[src/rtl/pea_pkg.sv]
// rtl/pea_pkg.sv - shared types and constants for the PEA result drain
//
// Purpose: drain state encoding, beat-count helper and the packet beat order.
// The packet is packed as {result, status}, so status occupies the low beats
// and result the high beats; beats leave least-significant first.
package pea_pkg;

  typedef enum logic [1:0] {
    ST_IDLE = 2'd0,
    ST_POP  = 2'd1,
    ST_CAP  = 2'd2,
    ST_SEND = 2'd3
  } pea_state_t;

  // Beats per packet: one status word plus one result word.
  function automatic int calc_nbeat(input int width, input int out_w);
    return (2 * width) / out_w;
  endfunction

  // First beat index of each half of the packet.
  localparam int STATUS_BASE_BEAT = 0;

  function automatic int result_base_beat(input int width, input int out_w);
    return width / out_w;
  endfunction

endpackage

[src/rtl/pea_beat_serializer.sv]
// rtl/pea_beat_serializer.sv - load-then-shift-out beat serializer
//
// Purpose: captures one {result, status} packet on i_load and presents it as
// NBEAT beats on a valid/ready stream, least-significant beat first.
// Ports:
//   clk, rst            clock, asynchronous active-high reset
//   i_load              parallel load; starts a new packet at beat 0
//   i_result, i_status  words to capture on i_load
//   i_ready             sink accepts the current beat
//   o_data              current beat
//   o_valid, o_last     beat valid, final beat of packet
//   o_done              final beat accepted this cycle
module pea_beat_serializer
  import pea_pkg::*;
#(
  parameter int WIDTH = 32,
  parameter int OUT_W = 16
) (
  input  logic             clk,
  input  logic             rst,
  input  logic             i_load,
  input  logic [WIDTH-1:0] i_result,
  input  logic [WIDTH-1:0] i_status,
  input  logic             i_ready,
  output logic [OUT_W-1:0] o_data,
  output logic             o_valid,
  output logic             o_last,
  output logic             o_done
);

  localparam int NBEAT = calc_nbeat(WIDTH, OUT_W);
  localparam int BI_W  = (NBEAT > 1) ? $clog2(NBEAT) : 1;

  logic [2*WIDTH-1:0] r_pkt;
  logic [BI_W-1:0]    r_beat;
  logic               r_valid;
  logic               w_accept;
  logic               w_last;

  assign w_accept = r_valid & i_ready;
  assign w_last   = r_valid && (r_beat == BI_W'(NBEAT - 1));

  always_ff @(posedge clk or posedge rst) begin
    if (rst) begin
      r_pkt   <= '0;
      r_beat  <= '0;
      r_valid <= 1'b0;
    end else if (i_load) begin
      r_pkt   <= {i_result, i_status};
      r_beat  <= '0;
      r_valid <= 1'b1;
    end else if (w_accept) begin
      if (w_last) begin
        r_valid <= 1'b0;
        r_beat  <= '0;
      end else begin
        r_beat <= r_beat + 1'b1;
      end
    end
  end

  // Data and last come only from registers, so they hold during a stall.
  assign o_data  = r_pkt[int'(r_beat) * OUT_W +: OUT_W];
  assign o_valid = r_valid;
  assign o_last  = w_last;
  assign o_done  = w_accept & w_last;

endmodule

[src/rtl/pea_result_drain.sv]
// rtl/pea_result_drain.sv - drains result/status FIFOs into a packet stream
//
// Purpose: pops one result and one status word together and sends them as
// one NBEAT-beat packet on a valid/ready stream; counts completed packets.
// Ports:
//   clk, rst                   clock, asynchronous active-high reset
//   en                         allows a new packet to start
//   result_pop, status_pop     FIFO populations
//   result_data, status_data   FIFO read data, valid the cycle after the pop
//   rd_en_result, rd_en_status joint one-cycle pop strobes
//   out_data/out_valid/out_ready/out_last  packet stream
//   pkt_count                  completed packets, wrapping
//   busy                       FSM not idle
module pea_result_drain
  import pea_pkg::*;
#(
  parameter int WIDTH = 32,
  parameter int OUT_W = 16,
  parameter int POP_W = 5,
  parameter int CNT_W = 16
) (
  input  logic             clk,
  input  logic             rst,
  input  logic             en,
  input  logic [POP_W-1:0] result_pop,
  input  logic [POP_W-1:0] status_pop,
  input  logic [WIDTH-1:0] result_data,
  input  logic [WIDTH-1:0] status_data,
  output logic             rd_en_result,
  output logic             rd_en_status,
  output logic [OUT_W-1:0] out_data,
  output logic             out_valid,
  input  logic             out_ready,
  output logic             out_last,
  output logic [CNT_W-1:0] pkt_count,
  output logic             busy
);

  pea_state_t       r_state;
  pea_state_t       w_next;
  logic             w_done;
  logic [CNT_W-1:0] r_pkt_count;

  always_ff @(posedge clk or posedge rst) begin
    if (rst) begin
      r_state <= ST_IDLE;
    end else begin
      r_state <= w_next;
    end
  end

  // Population is looked at only in IDLE, by which time the previous pop has
  // already been reflected, so an emptied FIFO is never popped again.
  always_comb begin
    w_next = r_state;
    case (r_state)
      ST_IDLE: if (en && (result_pop != '0) && (status_pop != '0)) w_next = ST_POP;
      ST_POP:  w_next = ST_CAP;
      ST_CAP:  w_next = ST_SEND;
      ST_SEND: if (w_done) w_next = ST_IDLE;
      default: w_next = ST_IDLE;
    endcase
  end

  // Both strobes decode from the same state, so they can never separate.
  assign rd_en_result = (r_state == ST_POP);
  assign rd_en_status = (r_state == ST_POP);
  assign busy         = (r_state != ST_IDLE);

  pea_beat_serializer #(
    .WIDTH (WIDTH),
    .OUT_W (OUT_W)
  ) u_ser (
    .clk      (clk),
    .rst      (rst),
    .i_load   (r_state == ST_CAP),
    .i_result (result_data),
    .i_status (status_data),
    .i_ready  (out_ready),
    .o_data   (out_data),
    .o_valid  (out_valid),
    .o_last   (out_last),
    .o_done   (w_done)
  );

  always_ff @(posedge clk or posedge rst) begin
    if (rst) begin
      r_pkt_count <= '0;
    end else if (w_done) begin
      r_pkt_count <= r_pkt_count + 1'b1;
    end
  end

  assign pkt_count = r_pkt_count;

endmodule

[config.mk]
export PLATFORM = ihp-sg13g2
export DESIGN_NAME = pea_result_drain
export DESIGN_NICKNAME = d
export VERILOG_FILES = /design/src/rtl/pea_pkg.sv /design/src/rtl/pea_beat_serializer.sv /design/src/rtl/pea_result_drain.sv
export SDC_FILE = /design/constraint.sdc
export NUM_CORES = 1
export LEC_CHECK = 0
export BUFFER_PORTS_ARGS = -buffer_cell sg13g2_buf_2
export CAP_MARGIN = 20
export CORE_MARGIN = 30
export CORE_UTILIZATION = 40
export CTS_CLUSTER_DIAMETER = 80
export DETAILED_ROUTE_END_ITERATION = 16
export GPL_TIMING_DRIVEN = 0
export HOLD_SLACK_MARGIN = 0.12
export PLACE_DENSITY_LB_ADDON = 0.1
export SLEW_MARGIN = 20
export SYNTH_ARGS = -nofsm -noshare
export SYNTH_HDL_FRONTEND = slang
export SYNTH_HIERARCHICAL = 1
export SYNTH_SLANG_ARGS = --single-unit
[constraint.sdc]
create_clock -name clk -period 2.55 [get_ports clk]
set_input_delay 0.51 -clock clk [delete_from_list [all_inputs] [get_ports clk]]
set_output_delay 0.51 -clock clk [all_outputs]
set_load 0.01 [all_outputs]
After elaboration in Yosys (flattened, before gate mapping) --
Cells that the tools add are included.
Storage, ports and cells: bits in registers 85
Operators by class: reduce and logical (&&, ||, !) cells 11, add/sub/neg operators 2, bitwise logic cells 2, multiplexer cells 9, shift operators 1, eq/ne operators 6
Operator list (count):
- indexed part select 64 x 7 -> 16 bit | 1
- adder 16 x 1 -> 16 bit (second input constant) | 1
- 2-to-1 mux 2 bit | 5
- nonzero test 5 bit | 2
- one-hot mux 2 bit (4 select lines) | 1
- equality test 2 bit (second input constant) | 3
- nonzero test 2 bit | 3
- AND reduction 2 bit | 2
- logical AND 1 bit | 3
- 2-to-1 mux 1 bit | 3
- adder 2 x 1 -> 2 bit (second input constant) | 1
- AND 1 bit | 2
- equality test 2 x 1 -> 1 bit (second input constant) | 1
- logical NOT 2 bit | 1
- inequality test 2 x 1 -> 1 bit (second input constant) | 1
- inequality test 2 bit (second input constant) | 1

Logic depth before layout (Yosys ltp) --
Gate-level depths: netlist of the first run.
word-level depth 5, mapped depth 6, gate-level depth less buffers 5

Cells and area by module --
Netlist of the first run, hierarchy kept.
Modules (own cells, without submodules):
- pea_beat_serializer | times used 1, area each 5557.5 µm², cells an instance 170
- pea_result_drain | times used 1, area each 1435.2 µm², cells an instance 71

Worst setup path after synthesis of the first run --
Ideal clock, no wire load.
path kind input port to flip-flop, from input port out_ready, to register r_pkt_count[14], in the netlist pkt_count[14], stages 5, setup time 0.123 ns, data arrival time 1.527 ns, data required time 2.427 ns, path slack 0.900 ns, path through and4_1 nand4_1 nor4_2 nand4_1 xnor2_1
Between the ends: word-level cells in the longest chain between the ends 2
RTL lines:
- from (decl) | line pea_result_drain.sv:33 | input logic out_ready,
- AND 1 bit | line pea_beat_serializer.sv:40 | assign w_accept = r_valid & i_ready;
- AND 1 bit | line pea_beat_serializer.sv:66 | assign o_done = w_accept & w_last;
- to (signal assigned) | line pea_result_drain.sv:90 | r_pkt_count <= r_pkt_count + 1'b1;
- to (decl) | line pea_result_drain.sv:42 | logic [CNT_W-1:0] r_pkt_count;
Every way passes these cells. A chain may end at the register's enable or synchronous reset.

Worst setup path after layout of the first run --
from register u_ser.r_beat[0], to output port out_data[3]
Between the ends: word-level cells in the longest chain between the ends 1
RTL lines:
- from (decl) | line pea_beat_serializer.sv:35 | logic [BI_W-1:0] r_beat;
- from (signal assigned) | line pea_beat_serializer.sv:57 | r_beat <= r_beat + 1'b1;
- indexed part select 64 x 7 -> 16 bit | line pea_beat_serializer.sv:63 | assign o_data = r_pkt[int'(r_beat) * OUT_W +: OUT_W];
- to (decl) | line pea_result_drain.sv:31 | output logic [OUT_W-1:0] out_data,
Every way passes these cells.

==> impl_metrics.ini, run 1 <==
[run_status]
run_status = finished with violations
violations = max-fanout violations

[critical_path]
critPathKind = flop to output port
critPathMaxFanout = 8
reg2reg_to = pkt_count[14]
rr_startpoint = u_ser/r_beat[1]
cp-end-kind = output port
crit_arrival_ps = 1470
required_ps = 2040
reg2reg_slack_ps = 590
rr_worst_depth = 7
startpoint_type = flop

[power_and_ir_drop]
switching_power_mw = 1.11
p_seq_share_pct = 53.1
comb_power_share_pct = 31.0
power.share.clock_pct = 16.0
sw_frac_of_total_pct = 21.1
ir_worst_vdd_mv = 6.69
p_total_mw = 5.24
p_leak_nw = 581
power.internal_mw = 4.13
p_per_area_nw_per_um2 = 605

[yosys]
yosys_warnings = 4
avgSynthCellArea_sq_um = 29.0
syn-instance-count = 241
ys_types = 26
synth.area.top_cells = dfrbpq_1 60%, mux2_1 15%, mux4_1 8.7%
synth.area.mux_share_pct = 25.5
synth_top_area_share_pct = 59.5
synth_area_leader_cell = dfrbpq_1
synth_seq_area_share_pct = 59.5
synth_comb_area_leader = multiplexers
synth_compound_area_share_pct = 0.596
ys_seq_elements = 85
synth_xor_area_share_pct = 3.74
synth-simple-area-share_pct = 4.64
syn-cell-area_sq_um = 6990
synth_nets = 319

[grt]
antenna_found_initial = 0
grt_max_degree = 17
overflow = 0
grt.total_usage_pct = 5.47
grt_pass1_vias = 2699
grt_pass1_wl_um = 21400

[cells_and_area]
drive_above_1_share_pct = 37.1
diodes = 0
fin_util_pct = 51.2
area_growth_pct = 23.7
fin_cells = 407
nets = 476

[placed_design]
portBuffers = 114
dp_slack_ps = 592
place.gp.congestion = 0.565
hpwlAfterDp_um = 11900
dp.cells = 379

[cts]
cts_hold_buf = 0
post_cts_resized = 0
clock_sinks = 85
htree_levels = 4
clock_latency_ps = 330
clk_pin_slew_ps = 30
cts_tree = done
post-cts-setup-buffer-count = 0
cts_max_path_buffers = 2
cts_root_buf = buf_4
cts-buffers-inserted = 17

[floorplan]
initial_core_util_pct = 41.4
fp.dieArea_sq_um = 36900
tap_cells = 0
io_pins = 115
row_count = 34
die_width_um = 192
die_h_um = 192
coreArea_sq_um = 16900

[sta]
drv_fanout = 1
slew_violations = 0
rsz0062_at_grt = no
setup_viol = 0
timing.final.ws_setup_ps = 568
slew-limit-headroom_pct = 82.3
fmax_mhz = 504
fin_crit_ps = 1980
period_share_pct = 77.7
skew_ps = 4.78
worstMarginPinSlew_ps = 444
hold_viol_final = 0
finalSetupTns_ps = 0

[detailed_routing]
drt_iter0_drc = 79
drc = 0
wl_per_cell_um = 36.4
wirelength_um = 14800
dr_wl_metal4_um = 18
wl_metal3_um = 6930
drt-metal2-wl_um = 7870
drtAntennaViolNets = 0
first_pass_iters = 4
via_per_inst = 5.72
num_vias = 2329

[job]
cap_violations = 0

[hold_path]
min_from = pkt_count[15]
whs_path_depth = 1
hold_class = flop to flop
whs_endpoint = pkt_count[15]
-- metrics by stage --
| step | hold slack (ps) | instance area (sq um) |
|---|---|---|
| floorplan | 285 | 6990 |
| global placement | 271 | 8030 |
| detailed placement | 276 | 8200 |
| CTS | 286 | 8650 |
| global route | 302 | 8650 |
| finish | 283 | 8650 |
-- cell families (layout without fill, tap and decap cells) --
kind of cell	after synthesis	in the layout
buffers and inverters	19	185
xor gates and xnor gates	18	18
DFF	85	85
AOI/OAI and AO/OA	4	4
and+or+nand+nor	35	35
muxes	80	80
-- worst max path at each step --
stage / cells past startpoint / startpoint / to / slack, ps
after floorplan: 1 / rst / u_ser/o_valid / 660
after global placement: 2 / rst / u_ser/r_pkt[18] / 80
after detailed placement: 7 / u_ser/r_beat[1] / pkt_count[15] / 590
after CTS: 4 / u_ser/r_beat[0] / out_data[7] / 520
after global routing: 7 / u_ser/r_beat[1] / pkt_count[15] / 430
final: 4 / u_ser/r_beat[0] / out_data[3] / 570
-- cell usage after synthesis, drive strengths merged --
master / count
xor2: 7
nor2: 4
mux4: 16
mux2: 64
or2: 1
dfrbpq: 85
a21o: 1
a22oi: 1
xnor2: 11
nor2b: 3
and3: 1
buf: 13
nand2: 9
nor3: 1
nor4: 3
nand4: 3
and2: 2
nand3: 7
inv: 6
a21oi: 2
and4: 1
-- layer usage --
layer	up-vias	GRT usage (%)	share of wire (%)
Metal1	1280	-	-
Metal2	1045	13.2	53
Metal3	4	9.09	47
Metal4	0	0	0.12
Metal5	-	0	0
-- power groups by stage --
stage	Sequential (mW)	Clock, mW	Combinational [mW]
4_1_cts	2.79	0.859	1.67
3_5_place_dp	2.81	0	1.66
6_report	2.78	0.837	1.62
5_1_grt	2.84	0.904	1.75
3_3_place_gp	2.80	0	1.60
2_1_floorplan	2.74	0	1.17
-- area by class of cell --
class	instances	area, sq um
inverters	6	32.7
repair buffers	138	1210
plain buffers	13	385
fillers	918	8250
flip-flops and latches	85	4160
clock buffers	17	392
multi-input cells	137	2410
clock inverters	11	59.9
-- cell usage in the layout (no fill, tap or decap), drive strengths merged, types with 2 or more instances in the layout --
master / netlist / final
nand4: 3 / 3
and2: 2 / 2
nand2: 9 / 9
nor4: 3 / 3
buf: 13 / 168
nor2: 4 / 4
xor2: 7 / 7
nand3: 7 / 7
a21oi: 2 / 2
mux4: 16 / 16
mux2: 64 / 64
dfrbpq: 85 / 85
nor2b: 3 / 3
inv: 6 / 17
xnor2: 11 / 11
-- registers in the layout, indices dropped and copies added (netlist names) --
name	flops
u_ser/r_pkt	64
pkt_count	16
r_state	2
u_ser/r_beat	2
u_ser/o_valid	1
-- critical path: stages (launching register included) --
cell and delay [ps]:
dfrbpq_1 240, buf_8 110, buf_1 360, mux4_1 340, buf_2 100
No activity file was read; power rests on OpenSTA's default activity.
==> run 2, diff against run 1 <==
Clock period 2.55 ns to 1.8 ns, I/O delays scaled along.
==> run 2 against run 1 <==
Net effect: the run still ends with max-fanout violations unresolved; combinational power up 42%; core utilization up 0.24 points; die area unchanged; clock skew about the same; clock power up 42%; sequential power up 42%; global-route usage about the same; worst hold slack worse by 68 ps; via count up 0.82%; critical path depth unchanged; wire length up 0.37%; highest routed layer unchanged.
==> impl_metrics.ini, run 2 (synthesized netlist as in run 1, its figures left out) <==
[run_status]
run_status = finished with violations
violations = max-fanout violations

[detailed_routing]
via_per_inst = 5.73
drt_iter0_drc = 84
wl_per_cell_um = 36.3
num_vias = 2348
first_pass_iters = 4
drc = 0
wirelength_um = 14900
drtAntennaViolNets = 0

[grt]
grt_pass1_wl_um = 21400
grt_pass1_vias = 2702
grt_max_degree = 17
grt.total_usage_pct = 5.48
antenna_found_initial = 0
overflow = 0

[floorplan]
row_count = 34
io_pins = 115
die_width_um = 192
tap_cells = 0
coreArea_sq_um = 16900
fp.dieArea_sq_um = 36900
die_h_um = 192
initial_core_util_pct = 41.4

[placed_design]
portBuffers = 114
hpwlAfterDp_um = 11900
place.gp.congestion = 0.565
dp_slack_ps = -158
dp.cells = 379

[cts]
clock_sinks = 85
cts-buffers-inserted = 17
cts_hold_buf = 0
clock_latency_ps = 330
cts_max_path_buffers = 2
clk_pin_slew_ps = 40
cts_tree = done
htree_levels = 4
cts_root_buf = buf_4

[cells_and_area]
regMostFlops = u_ser/r_pkt
fin_cells = 410
diodes = 0
area_growth_pct = 24.3
fillers = 916
final_common_cell = buf_2
largest_reg_flops = 64
final_cell_mix = 120 x buf_2, 85 x dfrbpq_1, 57 x mux2_1
drive_above_1_share_pct = 38.5
nets = 479

[sta]
fmax_mhz = 603
setup_viol = 0
worstMarginPinSlew_ps = 370
drv_fanout = 1
slew_violations = 0
period_share_pct = 92.2
timing.final.ws_setup_ps = 141
hold_viol_final = 0
fin_crit_ps = 1660
slew-limit-headroom_pct = 85.2
rsz0062_at_grt = no
finalSetupTns_ps = 0
skew_ps = 4.56

[critical_path]
critPathKind = flop to output port
startpoint_type = flop
crit_path_max_incr_delay_ps = 300
critPathMaxFanout = 8
crit_arrival_ps = 1300
cp-end-kind = output port
crit_path_frequent_cell = buf_2
rr_worst_depth = 9
cp_slowest_cell = mux4_1
cp_cell_sequence = buf_8, buf_2, mux4_1, buf_2
required_ps = 1440
reg2reg_slack_ps = 220

[power_and_ir_drop]
p_leak_nw = 579
p_per_area_nw_per_um2 = 854
ir_worst_vdd_mv = 17.4

[hold_path]
whs_path_depth = 2
hold_class = input port to flop

[job]
cap_violations = 0
-- run 2: cell count changes in the layout (fill, tap and decap cells not counted), sizes merged --
cell  delta
buf      +3
-- run 2: critical path, delay by kind of cell, from the launching register on --
family | cells | cell delay (ps)
muxes | 1 | 300
DFF | 1 | 240
buffers and inverters | 3 | 430
-- run 2: final cells by class --
class	count	area (sq um)	area share [%]
Clock inverter	11	59.9	0.689
Inverter	6	32.7	0.376
Clock buffer	17	392	4.51
Timing Repair Buffer	141	1240	14.3
Buffer	13	385	4.42
Multi-Input combinational cell	137	2420	27.8
Sequential cell	85	4160	47.9
-- run 2: path summary, 6_finish.rpt --
path                                      start               to
min in group asynchronous                   rst     pkt_count[9]
worst max-delay path            u_ser/r_beat[0]      out_data[3]
worst min register to register    pkt_count[15]    pkt_count[15]
worst min-delay path            status_data[16]  u_ser/r_pkt[16]
max in group asynchronous                   rst   u_ser/r_pkt[1]
worst max register to register  u_ser/r_beat[0]    pkt_count[11]
-- run 2: layer usage --
metal	track usage, %	routed length (um)	part of all wire [%]	vias to the layer above
Metal5	0	0	0	-
Metal2	13.3	7900	53	1061
Metal1	-	-	-	1283
Metal4	0	18	0.12	0
Metal3	9.10	6960	47	4
-- run 2: where the power goes --
part	switching, mW	total (mW)	internal, mW
sequential	0.285	3.94	3.65
combinational	0.793	2.30	1.51
clock	0.498	1.19	0.688
-- run 2: repair_timing --
action,4_1_cts,5_1_grt
resized for setup,2,4
endpoints found under the hold margin,0,0
setup buffers,1,2
pin swaps,2,2
endpoints found under the setup margin,15,24
-- run 2: metrics by stage --
stage          hold slack, ps  cell area (sq um)  utilization, %  total power [mW]
2_1_floorplan             285               6990               -              5.54
3_3_place_gp              271               8030            47.5              6.24
3_5_place_dp              276               8200            48.5              6.33
4_1_cts                   198               8660            51.3              7.53
5_1_grt                   183               8690            51.4              7.78
6_report                  215               8690            51.4              7.43
==> run 3, diff against run 2 <==
Settings changed: PLACE_DENSITY from default to 0.67, PLACE_DENSITY_LB_ADDON 0.1 to default.
==> run 3 against run 2 <==
Net effect: the run still ends with max-fanout violations unresolved; worst hold slack got worse by 1.2 ps; flip-flop and latch count stayed put; global-route usage about the same; non-clock buffer count grew 1; die area is the same; count of clock-buffer cells in the layout is the same; critical path type is now flop to flop; largest cell class unchanged.
==> impl_metrics.ini, run 3 (synthesized netlist as in run 1, its figures left out) <==
[run_status]
run_status = finished with violations
violations = max-fanout violations

[grt]
antenna_found_initial = 0
grt_pass1_vias = 2776
grt_pass1_wl_um = 21400
grt_max_degree = 17
grt.total_usage_pct = 5.53
overflow = 0

[cts]
cts_hold_buf = 0
cts-buffers-inserted = 17
cts_root_buf = buf_4
cts_tree = done
clk_pin_slew_ps = 40
cts_max_path_buffers = 2
htree_levels = 4
clock_sinks = 85
clock_latency_ps = 330

[detailed_routing]
wirelength_um = 15100
num_vias = 2366
wl_metal3_um = 7740
drtAntennaViolNets = 0
drt-metal2-wl_um = 7320
wl_per_cell_um = 36.7
drc = 0
dr_wl_metal4_um = 14
drt_iter0_drc = 62
via_per_inst = 5.76
first_pass_iters = 3

[job]
cap_violations = 0

[cells_and_area]
fin_util_pct = 51.4
final_cell_mix = 118 x buf_2, 85 x dfrbpq_1, 57 x mux2_1
final_common_cell = buf_2
largest_reg_flops = 64
regMostFlops = u_ser/r_pkt
drive_above_1_share_pct = 37.7
fin_area_sq_um = 8690
diodes = 0
nets = 480
area_growth_pct = 24.3

[critical_path]
crit_arrival_ps = 1890
reg2reg_slack_ps = 120
startpoint_type = flop
cp-end-kind = flop
critPathMaxFanout = 8
critPathKind = flop to flop
rr_worst_depth = 8
reg2reg_to = pkt_count[9]
required_ps = 2010
rr_startpoint = u_ser/r_beat[0]

[floorplan]
initial_core_util_pct = 41.4
fp.dieArea_sq_um = 36900
coreArea_sq_um = 16900
die_width_um = 192
tap_cells = 0
row_count = 34
die_h_um = 192
io_pins = 115

[hold_path]
whs_endpoint = u_ser/r_pkt[63]
min_from = result_data[31]
hold_class = input port to flop
whs_path_depth = 2

[sta]
fmax_mhz = 596
hold_viol_final = 0
slew-limit-headroom_pct = 85.8
drv_fanout = 1
worstMarginPinSlew_ps = 355
slew_violations = 0
period_share_pct = 93.2
rsz0062_at_grt = no
fin_crit_ps = 1680
finalSetupTns_ps = 0
skew_ps = 3.85
setup_viol = 0

[placed_design]
hpwlAfterDp_um = 12300
placed_cell_area_sq_um = 8210
portBuffers = 114
place.gp.congestion = 0.567

[power_and_ir_drop]
p_leak_nw = 585
p_total_mw = 7.44
ir_worst_vdd_mv = 6.11
p_per_area_nw_per_um2 = 856
-- run 3: changes by cell type in the layout (fill, tap and decap cells not counted), sizes merged --
cell and delta:
buf +1
-- run 3: repair_timing --
| item | in CTS | in global routing |
|---|---|---|
| cloned | 0 | 0 |
| endpoints found under the setup margin | 16 | 3 |
| resized for setup | 3 | 1 |
| pin swaps | 2 | 1 |
| setup buffers | 1 | 2 |
-- run 3: how the worst max path moves through the flow --
stage | from | endpoint | slack [ps] | cells past startpoint
global route | u_ser/r_beat[0] | pkt_count[9] | 9 | 8
global placement | rst | u_ser/r_pkt[34] | -430 | 2
detailed placement | u_ser/r_beat[1] | pkt_count[15] | -180 | 7
floorplan | rst | u_ser/o_valid | 60 | 1
finish | u_ser/r_beat[0] | pkt_count[9] | 120 | 8
CTS | r_state[1] | u_ser/r_pkt[33] | 90 | 7
-- run 3: stage by stage --
| stage | std cells | worst slack (ps) | hold WS [ps] |
|---|---|---|---|
| CTS | 409 | 87.4 | 187 |
| floorplan | 241 | 61.2 | 285 |
| global route | 411 | 8.52 | 177 |
| global placement | 355 | -425 | 270 |
| finish | 411 | 123 | 214 |
| detailed placement | 380 | -182 | 282 |
-- run 3: routing by layer --
layer | up-vias | part of all wire (%) | GRT usage [%]
Metal2 | 1074 | 49 | 12.0
Metal3 | 2 | 51 | 10.3
Metal5 | - | 0 | 0
Metal4 | 0 | 0.093 | 0
Metal1 | 1290 | - | -
-- run 3: area by class of cell --
| cell class | instances | area, sq um |
|---|---|---|
| timing repair buffer | 142 | 1240 |
| buffer | 13 | 385 |
| clock buffer | 17 | 392 |
| multi-input combinational | 137 | 2410 |
| clock inverter | 11 | 59.9 |
| fill | 886 | 8210 |
| sequential | 85 | 4160 |
| inverter | 6 | 32.7 |
-- run 3: report_power, final --
group	internal, mW	switching, mW
combinational	1.51	0.801
clock	0.688	0.489
sequential	3.66	0.296
-- run 3: critical path, cell delays in order (launching register included) --
cell and delay, ps:
dfrbpq_1 240, buf_8 110, buf_2 160, and4_2 260
nand4_1 190, buf_1 150, nor3_1 210, nand3_1 140
xnor2_1 110
